### src/rtl/seq_detect_param.sv
// rtl/seq_detect_param.sv - runtime-configurable serial pattern detector with overlap mode and saturating match counter
module seq_detect_param #(
    parameter int               PAT_W   = 8,
    parameter int               LEN_W   = 4,
    parameter int               CNT_W   = 8,
    parameter logic [PAT_W-1:0] DEF_PAT = PAT_W'(8'b0000_1001),
    parameter int               DEF_LEN = 4,
    parameter logic             DEF_OVL = 1'b1
) (
    input  logic             clk,
    input  logic             rst,
    input  logic             valid_in,
    input  logic             data_in,
    input  logic             cfg_load,
    input  logic [PAT_W-1:0] pat_value,
    input  logic [LEN_W-1:0] pat_len,
    input  logic             ovl_in,
    output logic             match,
    output logic             match_q,
    output logic [CNT_W-1:0] match_cnt,
    output logic             cfg_err
);

    localparam logic DEF_ERR = (DEF_LEN < 2) || (DEF_LEN > PAT_W);

    function automatic logic len_bad(input logic [LEN_W-1:0] l);
        return (int'(l) < 2) || (int'(l) > PAT_W);
    endfunction

    logic [PAT_W-2:0] hist;
    logic [LEN_W-1:0] fill;
    logic [PAT_W-1:0] pat_r;
    logic [LEN_W-1:0] len_r;
    logic             ovl_r;

    logic [PAT_W-1:0] window;
    logic [PAT_W-1:0] mask;
    logic [LEN_W:0]   fill_p1;
    logic             fill_ok;

    // hist[0] is the most recent bit, so {hist, data_in} lines up with pat_r[len-1:0].
    always_comb begin
        window  = {hist, data_in};
        mask    = '0;
        for (int i = 0; i < PAT_W; i++) begin
            mask[i] = (i < int'(len_r));
        end
        fill_p1 = {1'b0, fill} + (LEN_W+1)'(1);
        fill_ok = fill_p1 >= {1'b0, len_r};
        match   = valid_in && !cfg_load && !rst && !cfg_err && fill_ok
                  && (((window ^ pat_r) & mask) == '0);
    end

    always_ff @(posedge clk) begin
        if (rst) begin
            hist      <= '0;
            fill      <= '0;
            match_cnt <= '0;
            match_q   <= 1'b0;
            pat_r     <= DEF_PAT;
            len_r     <= LEN_W'(DEF_LEN);
            ovl_r     <= DEF_OVL;
            cfg_err   <= DEF_ERR;
        end else if (cfg_load) begin
            hist      <= '0;
            fill      <= '0;
            match_cnt <= '0;
            match_q   <= 1'b0;
            pat_r     <= pat_value;
            len_r     <= pat_len;
            ovl_r     <= ovl_in;
            cfg_err   <= len_bad(pat_len);
        end else begin
            match_q <= match;
            if (valid_in) begin
                if (match && !ovl_r) begin
                    hist <= '0;
                    fill <= '0;
                end else begin
                    hist <= (PAT_W-1)'(window);
                    if (int'(fill) < PAT_W-1) begin
                        fill <= fill + LEN_W'(1);
                    end
                end
                if (match && (match_cnt != '1)) begin
                    match_cnt <= match_cnt + CNT_W'(1);
                end
            end
        end
    end

endmodule
### config.mk
export PLATFORM = asap7
export DESIGN_NAME = seq_detect_param
export DESIGN_NICKNAME = d
export VERILOG_FILES = /design/src/rtl/seq_detect_param.sv
export SDC_FILE = /design/constraint.sdc
export NUM_CORES = 1
export LEC_CHECK = 0
export ABC_AREA = 1
export ABC_CLOCK_PERIOD_IN_PS = 580
export CAP_MARGIN = 10
export CORE_MARGIN = 1
export CORE_UTILIZATION = 60
export CORNER = WC
export CTS_CLUSTER_SIZE = 20
export DETAILED_ROUTE_END_ITERATION = 16
export DONT_BUFFER_PORTS = 1
export PLACE_DENSITY = 0.78
export REMOVE_ABC_BUFFERS = 1
export SLEW_MARGIN = 30
export SYNTH_ARGS = -nofsm -noshare
export SYNTH_HDL_FRONTEND = slang
export SYNTH_SLANG_ARGS = --single-unit
### constraint.sdc
# times in ps, capacitances in fF
create_clock -name clk -period 580 [get_ports clk]
set_input_delay 58 -clock clk [delete_from_list [all_inputs] [get_ports clk]]
set_output_delay 58 -clock clk [all_outputs]
set_load 2 [all_outputs]
### Word level (Yosys, flattened, before mapping)

Index checks and enable logic that the tools add are counted.

* input port bits: 18
* flip-flop bits (word level): 34

* $lt $le $gt $ge: 12
* eq/ne operators: 1
* mux-type cells: 3
* reductions and logical operators: 17
* bitwise gates (word level): 2
* $add $sub $neg: 3

Operators with widths (count)
* $lt 3x4->1 const A: 4
* $add 8x1->8 const B: 1
* $and 8x8->8: 1
* $logic_not 8->1: 1
* $lt 1x4->1 const A: 2
* $lt 2x4->1 const A: 2
* $mux 4: 2
* $ne 8x8->1 const B: 1
* $xor 8x8->8: 1
* $logic_and 1x1->1: 7
* $mux 7: 1
* $add 4x1->5 const B: 1
* $ge 5x4->1: 1
* $add 4x1->4 const B: 1
* $gt 4x4->1 const B: 1
* $logic_not 1->1: 4
* $lt 4x2->1 const B: 1
* $lt 4x3->1 const B: 1
* $reduce_and 2->1: 2
* $reduce_bool 2->1: 1
* $reduce_or 2->1: 1
* $logic_or 1x1->1: 1

### Logic depth before layout (Yosys ltp)

Gate-level depths: netlist of the first run.

* depth after elaboration: 9
* depth in mapped cells: 12

### Least setup slack after synthesis of the first run

No wires, ideal clock.

* path kind: register -> register
* from: register fill[0]
* to: register match_cnt[1]
* path slack: 132.1 ps
* library setup time: 29.2 ps
* cell stages (with the launch flop): 11
* path buffers: 1
* arrival: 418.7 ps
* cell sequence: DFFHQNx1 -> NOR2x2 -> NAND2x2 -> AND2x4 -> OAI21x1 -> AOI21x1 -> OR2x2 -> BUFx6f -> NOR2x2 -> AO21x1 -> NOR2x2

* longest elaborated chain between the ends: 6

RTL lines
* from (decl): line 31 `logic [LEN_W-1:0] fill;`
* from (signal assigned): line 82 `fill <= fill + LEN_W'(1);`
* $add 4x1->5: line 48 `fill_p1 = {1'b0, fill} + (LEN_W+1)'(1);`
* $ge 5x4->1: line 49 `fill_ok = fill_p1 >= {1'b0, len_r};`
* $logic_and 1x1->1: line 50 `match = valid_in && !cfg_load && !rst && !cfg_err && fill_ok`
* $logic_and 1x1->1: line 51 `&& (((window ^ pat_r) & mask) == '0);`
* $logic_and 1x1->1: line 85 `if (match && (match_cnt != '1)) begin`
* $reduce_and 2->1 (no line)
* to (signal assigned): line 86 `match_cnt <= match_cnt + CNT_W'(1);`
* to (decl): line 20 `output logic [CNT_W-1:0] match_cnt,`

Every way passes these cells.
A chain may end at the register's enable or synchronous reset.

### Final worst setup path of the first run

* from: register len_r[3]
* to: output port match

* longest elaborated chain between the ends: 4
* elaborated cells on any way between the ends: 13
* classes of those cells: 9 x order compare; 1 x bitwise; 3 x reduce/logical

RTL lines
* from (decl): line 33 `logic [LEN_W-1:0] len_r;`
* from (signal assigned): line 61 `len_r <= LEN_W'(DEF_LEN);`
* from (signal assigned): line 70 `len_r <= pat_len;`
* $lt 1x4->1, or another cell as far along: line 46 `mask[i] = (i < int'(len_r));`
* $and 8x8->8: line 51
* $logic_not 8->1: line 51
* $logic_and 1x1->1 *: line 51
* to (decl): line 18 `output logic match,`

Every way passes the cells marked *; elsewhere a longest branch is shown, timed or not.

==> impl_metrics.toml, run 1 <==
[run_status]
outcome = "complete, no violations"

[floorplan]
start_util = 0.621
fp.dieH_um = 8.95
row_count = 25
core_area_um2 = 46.7
die_area_um2 = 80.0
num_io_pins = 29
die_width_um = 8.95

[route]
wl_per_cell_um = 1.52
viasPerCell = 6.00
m2Wirelength_um = 158
drt-initial-drc-count = 52
ant_nets = 0
firstDrtPassIters = 2
wl_um = 452
drc_errors = 0
wl_m3_um = 238
wl_m4_um = 43
vias = 1782

[synth]
synthDistinctLibCells = 28
yosysSeqAreaShare = 0.342
yosys_warnings = 1
synthCells = 226
netlist_area_um2 = 29.0
ys_seq_elements = 34
syn_avg_cell_area_um2 = 0.128

[critical_path]
required_ps = 522
end_kind = "primary output"
start_kind = "flip-flop"
worstSetupPathType = "reg -> out"
worstReg2RegEnd = "match_cnt[4]"
rrSetupSlack_ps = 77
r2r-start = "len_r[3]"
reg2regPathDepth = 9
critPathMaxFanout = 8
arrival_ps = 472

[cts]
numCtsBuffers = 5
ctsHoldBuffers = 17
cts_tree = "done"
cts_buffer_depth = 2
cts_resized = 0
cts_num_sinks = 34
cts-root-buf = "BUFx2"
postCtsSetupBuffers = 0
cts.clk_slew.worst_paths_ps = 49
cts_max_level = 2
clock_latency_ps = 78

[final_layout]
ff_latch_area_um2 = 9.91
num-fill-cells = 251
multi_input_area_um2 = 16.2
fin_area_um2 = 31.7
num_antenna_cells = 0
final_common_cell = "INVx1"
drive_gt1_frac = 0.304
final_cell_mix = "INVx1, DFFHQNx1, BUFx2, NOR2x1, AOI21x1"
final_net_count = 264
syn_to_final_growth_pct = 9.31

[sta]
grt_setup_unrepaired = "no"
slew_headroom = 0.498
tightest_slew_ps = 161
fmax_mhz = 1890
hold_viol = 0
finalCriticalPeriod_ps = 530
fin_tns_setup_ps = 0
skew_ps = 6.68
drv_slew = 0
setup_viol = 0
timing.final.crit_share = 0.914

[power]
p_leak_nw = 341
powerDensity_nw_per_um2 = 3180
ir_drop_v = 0.000721

[placed_design]
placed_area_um2 = 29.5
dp_hpwl_um = 345
portBuffers = 0
gp_congestion = 0.533

[global_routing]
grt_overflow_total = 0
grt_start_max_net_pins = 19
grt_pass1_wl_um = 765
grt_pass1_vias = 1787
grt.total_usage = 0.0762

[hold_path]
min_to = "pat_r[0]"
hp-class = "in -> reg"
min_path_cells = 3
min-delay-start = "pat_value[0]"

[flow_run]
maxCapViolCount = 0
==> worst max-delay path, stage by stage (launching register included) <==
cell and delay (ps):
DFFHQNx1 143, NAND2x2 43, NOR2x1 29, OAI22x1 25, NOR2x1 29, NAND2x1 30
OR2x2 60, INVx1 35
==> per-stage QoR <==
stage / utilization / hold WS (ps) / total power [mW] / worst slack, ps / instances
3_5_place_dp: 0.633 / 66.0 / 0.0726 / 79.5 / 268
4_1_cts: 0.672 / 0.372 / 0.100 / 45.9 / 293
3_3_place_gp: 0.633 / 65.5 / 0.0725 / 92.0 / 268
2_1_floorplan: - / 65.0 / 0.0713 / 114 / 216
5_1_grt: 0.678 / 0.0363 / 0.103 / 23.0 / 297
6_report: 0.678 / 4.36 / 0.101 / 49.8 / 297
==> where the power goes <==
group,switching [mW],leakage [nW],internal (mW),total [mW]
registers,0.00223,91.5,0.0560,0.0583
clock network,0.0181,7.66,0.0101,0.0282
logic,0.00730,242,0.00653,0.0141
==> cells by family after synthesis <==
| group | count (synthesis) | share of synthesized area |
|---|---|---|
| compound gates | 53 | 0.220 |
| xor+xnor | 13 | 0.0720 |
| flops | 34 | 0.342 |
| simple gates | 75 | 0.266 |
| buf+inv | 51 | 0.0997 |
==> sequential cells by signal (all words and copies together), names as in the netlist <==
| signal | count |
|---|---|
| match_cnt | 8 |
| match_q | 1 |
| fill | 4 |
| pat_r | 8 |
| cfg_err | 1 |
| len_r | 4 |
| hist | 7 |
| ovl_r | 1 |
==> synthesized netlist by cell type <==
cell type,n,share of area
BUFx3,1,0.0030
NOR2x1,21,0.063
AOI21x1,18,0.073
NOR2x2,6,0.030
DFFHQNx1,34,0.34
AO32x1,1,0.0040
BUFx2,5,0.013
OAI22x1,1,0.0050
AND2x4,1,0.0050
NAND2x2,6,0.030
AO21x1,3,0.0091
AND3x1,1,0.0030
INVx2,4,0.0081
OAI21x1,14,0.056
BUFx6f,4,0.020
AOI22x1,5,0.025
XOR2x2,9,0.050
NAND2x1,16,0.048
OA21x2,2,0.0070
NOR3x1,2,0.011
AO22x1,9,0.041
INVx1,37,0.056
OR4x1,1,0.0035
AND2x2,3,0.0091
OR2x2,8,0.024
NAND3x1,3,0.017
OR3x1,7,0.021
XNOR2x2,4,0.022
==> worst max-delay path by stage <==
| stage | startpoint | endpoint | depth (start not counted) |
|---|---|---|---|
| 2_1_floorplan | len_r[3] | match_cnt[1] | 9 |
| 3_3_place_gp | len_r[2] | match_cnt[1] | 10 |
| 3_5_place_dp | len_r[3] | match_cnt[4] | 9 |
| 4_1_cts | len_r[3] | match | 7 |
| 5_1_grt | len_r[3] | match | 7 |
| 6_report | len_r[3] | match | 7 |
==> area by class of cell <==
type | instances | area share
well taps | 50 | 0.0461
repair buffers | 23 | 0.0530
clock inverters | 1 | 0.00230
inverters | 41 | 0.0590
multi-input cells | 141 | 0.510
clock buffers | 7 | 0.0161
flip-flops and latches | 34 | 0.313
==> layer usage <==
metal / GRT usage / share of wire / up-vias
M3: 0.165 / 0.53 / 74
M6: 0 / 0 / 0
M5: 0.0253 / 0.027 / 0
M4: 0.0414 / 0.095 / 13
M7: 0 / 0 / -
M2: 0.138 / 0.35 / 944
M1: - / - / 751
Power figures use the tool's default switching activity.
==> run 2: changes to the inputs <==
CTS_BUF_LIST = BUFx8_ASAP7_75t_R   (was not set)
SETUP_SLACK_MARGIN = 50.0   (was not set)
==> impl_metrics.toml, run 2 (same netlist as run 1, synthesis figures left out) <==
[sta]
finalCriticalPeriod_ps = 506
timing.final.crit_share = 0.873
slew_headroom = 0.492
fin_tns_setup_ps = 0
setup_viol = 0
skew_ps = 2.89
fmax_mhz = 1970
tightest_slew_ps = 163
setup_ws_ps = 73.7
hold_viol = 0
grt_setup_unrepaired = "no"
drv_slew = 0

[floorplan]
core_area_um2 = 46.7
start_util = 0.621
row_count = 25
num_io_pins = 29
die_area_um2 = 80.0
fp.dieH_um = 8.95
die_width_um = 8.95

[placed_design]
gp_congestion = 0.533
portBuffers = 0
placed_area_um2 = 29.5
dp_hpwl_um = 345
dp_slack_ps = 79.5

[critical_path]
end_kind = "primary output"
critPathMaxFanout = 8
worstSetupPathType = "reg -> out"
slowest_stage = "DFFHQNx1"
cp_slowest_stage_delay_ps = 129
worstReg2RegEnd = "match_cnt[4]"
start_kind = "flip-flop"
crit_family = "simple AND/OR/NAND/NOR gates"
path_cells = "INVx2 -> NAND2x1 -> OAI21x1 -> NAND2x1 -> OAI21x1 -> NAND2x1 -> OR2x2 -> INVx1"
rrSetupSlack_ps = 91
required_ps = 522
path_buf_inv = 2
reg2regPathDepth = 10
r2r-start = "len_r[2]"
cp_common_cell = "NAND2x1"
arrival_ps = 448

[final_layout]
num-fill-cells = 263
syn_to_final_growth_pct = 8.91
final_net_count = 256
fin_area_um2 = 31.5
final_common_cell = "INVx1"
drive_gt1_frac = 0.276
num_antenna_cells = 0
final_cell_mix = "INVx1, DFFHQNx1, NOR2x1, AOI21x1, NAND2x1"
largestRegisters = "match_cnt: 8 flops, pat_r: 8 flops, hist: 7 flops"

[route]
vias = 1714
wl_m3_um = 229
ant_nets = 0
firstDrtPassIters = 2
wl_per_cell_um = 1.54
viasPerCell = 5.93
wl_m4_um = 42
drc_errors = 0
m2Wirelength_um = 156
drt-initial-drc-count = 65
wl_um = 444

[power]
p_leak_nw = 345
ir_drop_v = 0.000877
powerDensity_nw_per_um2 = 3650

[cts]
cts_num_sinks = 34
cts_tree = "done"
postCtsSetupBuffers = 0
cts_max_level = 2
cts-root-buf = "BUFx8"
cts_buffer_depth = 2
numCtsBuffers = 5
clock_latency_ps = 67
cts.clk_slew.worst_paths_ps = 22

[run_status]
outcome = "complete, no violations"

[global_routing]
grt_overflow_total = 0
grt_start_max_net_pins = 19
grt_pass1_wl_um = 759
grt_pass1_vias = 1774
grt.total_usage = 0.0761

[hold_path]
min_path_cells = 2
min-delay-start = "valid_in"
min_to = "hist[2]"
hp-class = "in -> reg"

[flow_run]
maxCapViolCount = 0
-- run 2: changes by cell type in the layout (fill, tap and decap cells not counted), sizes merged --
cell	change
BUF	-10
INV	+2
-- run 2: per-layer routing --
metal / track usage / up-vias / share of wire
M7: 0 / - / 0
M6: 0 / 0 / 0
M5: 0.0280 / 0 / 0.036
M4: 0.0420 / 19 / 0.095
M3: 0.163 / 67 / 0.52
M2: 0.137 / 893 / 0.35
M1: - / 735 / -
-- run 2: per-stage QoR --
| step | hold slack, ps | power [mW] | instances | utilization |
|---|---|---|---|---|
| finish | 8.17 | 0.115 | 289 | 0.676 |
| global route | 4.57 | 0.118 | 289 | 0.676 |
| CTS | 7.05 | 0.116 | 289 | 0.676 |
| detailed placement | 66.0 | 0.0726 | 268 | 0.633 |
| global placement | 65.5 | 0.0725 | 268 | 0.633 |
| floorplan | 65.0 | 0.0713 | 216 | - |
-- run 2: layout make-up --
| class | count | area, µm² | area share |
|---|---|---|---|
| Clock inverter | 3 | 0.160 | 0.00509 |
| Timing Repair Buffer | 15 | 1.09 | 0.0347 |
| Inverter | 41 | 1.87 | 0.0592 |
| Clock buffer | 5 | 0.875 | 0.0277 |
| Tap cell | 50 | 1.46 | 0.0462 |
| Sequential cell | 34 | 9.93 | 0.315 |
| Multi-Input combinational cell | 141 | 16.2 | 0.512 |
-- run 2: how the worst max path moves through the flow --
| stage | endpoint | cells after the start | slack, ps | startpoint |
|---|---|---|---|---|
| 4_1_cts | match | 7 | 66 | len_r[3] |
| 2_1_floorplan | match_cnt[1] | 9 | 114 | len_r[3] |
| 3_5_place_dp | match_cnt[4] | 9 | 79 | len_r[3] |
| 3_3_place_gp | match_cnt[1] | 10 | 92 | len_r[2] |
| 6_report | match | 8 | 74 | len_r[2] |
| 5_1_grt | match | 8 | 53 | len_r[2] |
-- run 2: report_power, final --
part / switching [mW] / internal [mW] / total, mW
Clock: 0.0190 / 0.0239 / 0.0430
Sequential: 0.00223 / 0.0566 / 0.0589
Combinational: 0.00691 / 0.00599 / 0.0131
-- run 2: what timing repair did --
item	CTS	global route
endpoints found under the hold margin	13	0
setup endpoints to repair	0	1
gates resized for setup	0	1
hold buffers	13	0
==> run 3: changes to the inputs <==
CORE_ASPECT_RATIO = 0.8   (was not set)
==> impl_metrics.toml, run 3 (same netlist as run 1, synthesis figures left out) <==
[cts]
cts_buffer_depth = 2
postCtsSetupBuffers = 0
cts-root-buf = "BUFx8"
numCtsBuffers = 5
clock_latency_ps = 67
cts_max_level = 2
cts.clk_slew.worst_paths_ps = 22
cts_tree = "done"
cts_num_sinks = 34

[route]
vias = 1784
ant_nets = 0
wl_um = 450
wl_per_cell_um = 1.60
firstDrtPassIters = 4
drt-initial-drc-count = 66
viasPerCell = 6.35
drc_errors = 0

[final_layout]
largestRegisters = "match_cnt: 8 flops, pat_r: 8 flops, hist: 7 flops"
final_cells = 281
final_cell_mix = "INVx1, DFFHQNx1, NOR2x1, AOI21x1, NAND2x1"
drive_gt1_frac = 0.274
final_net_count = 254
fin_area_um2 = 31.2
num-fill-cells = 246
num_antenna_cells = 0
fin_util = 0.681
syn_to_final_growth_pct = 7.85
final_common_cell = "INVx1"

[placed_design]
portBuffers = 0
gp_congestion = 0.515
dp_slack_ps = 76.0
dp_cells = 262
dp_hpwl_um = 350
placed_area_um2 = 29.4

[power]
ir_drop_v = 0.00151
power_mw = 0.114
powerDensity_nw_per_um2 = 3660
p_leak_nw = 344

[global_routing]
grt_start_max_net_pins = 19
grt_overflow_total = 0
grt_pass1_wl_um = 756
grt.total_usage = 0.0724
grt_pass1_vias = 1707

[sta]
timing.final.crit_share = 0.874
grt_setup_unrepaired = "no"
finalCriticalPeriod_ps = 507
hold_viol = 0
tightest_slew_ps = 171
hold_slack_ps = 0.686
fmax_mhz = 1970
skew_ps = 3.50
setup_viol = 0
drv_slew = 0
fin_tns_setup_ps = 0
setup_ws_ps = 73.3
slew_headroom = 0.467

[critical_path]
worstSetupPathType = "reg -> out"
slowest_stage = "DFFHQNx1"
end_kind = "primary output"
start_kind = "flip-flop"
path_cells = "NAND2x2 -> OAI21x1 -> NAND3x1 -> NOR2x1 -> NAND2x1 -> OR2x2 -> INVx1"
reg2regPathDepth = 9
required_ps = 522
critPathMaxFanout = 8
cp_slowest_stage_delay_ps = 124
arrival_ps = 449

[run_status]
outcome = "complete, no violations"

[floorplan]
fp.dieH_um = 8.21
die_width_um = 9.77
row_count = 22
die_area_um2 = 80.2
num_io_pins = 29
start_util = 0.631
core_area_um2 = 45.9

[hold_path]
hp-class = "in -> reg"
min_path_cells = 1

[flow_run]
maxCapViolCount = 0
[run 3: cell count changes in the layout (fill, tap and decap cells not counted)]
cell      previous run  this run
DFFHQNx2             1         2
DFFHQNx1            33        32
BUFx2               15        13
[run 3: layout make-up]
| type | count | area [µm²] | area share |
|---|---|---|---|
| clock inverters | 3 | 0.160 | 0.00514 |
| multi-input cells | 141 | 16.2 | 0.517 |
| inverters | 41 | 1.87 | 0.0598 |
| flip-flops and latches | 34 | 9.94 | 0.318 |
| repair buffers | 13 | 0.948 | 0.0303 |
| well taps | 44 | 1.28 | 0.0411 |
| clock buffers | 5 | 0.875 | 0.0280 |
[run 3: layer usage]
layer | global-route usage | wire [µm] | up-vias
M6 | 0 | 0 | 0
M5 | 0.0200 | 18 | 0
M4 | 0.0293 | 34 | 24
M7 | 0 | 0 | -
M1 | - | - | 731
M3 | 0.141 | 209 | 83
M2 | 0.163 | 188 | 946
[run 3: worst max-delay path: cells and delay by family, from the launching register on]
kind | cells | cell delay (ps)
AND/OR/NAND/NOR | 5 | 192
AO/OA/AOI/OAI | 1 | 27
buffers and inverters | 1 | 36
flip-flops | 1 | 124
[run 3: final timing paths]
kind | start | end | slack [ps]
worst min register to register | ovl_r | ovl_r | 83
worst min-delay path | pat_value[7] | pat_r[7] | 0.7
worst max-delay path | len_r[1] | match | 73
worst max register to register | len_r[1] | match_cnt[1] | 91
[run 3: what timing repair did]
action | 4_1_cts | 5_1_grt
resized for setup | 0 | 2
setup endpoints to repair | 0 | 1
endpoints found under the hold margin | 8 | 3
hold buffers | 8 | 3
[run 3: power by group]
| part | total (mW) | switching, mW | internal, mW |
|---|---|---|---|
| clock network | 0.0424 | 0.0184 | 0.0239 |
| registers | 0.0590 | 0.00226 | 0.0566 |
| logic | 0.0131 | 0.00699 | 0.00585 |
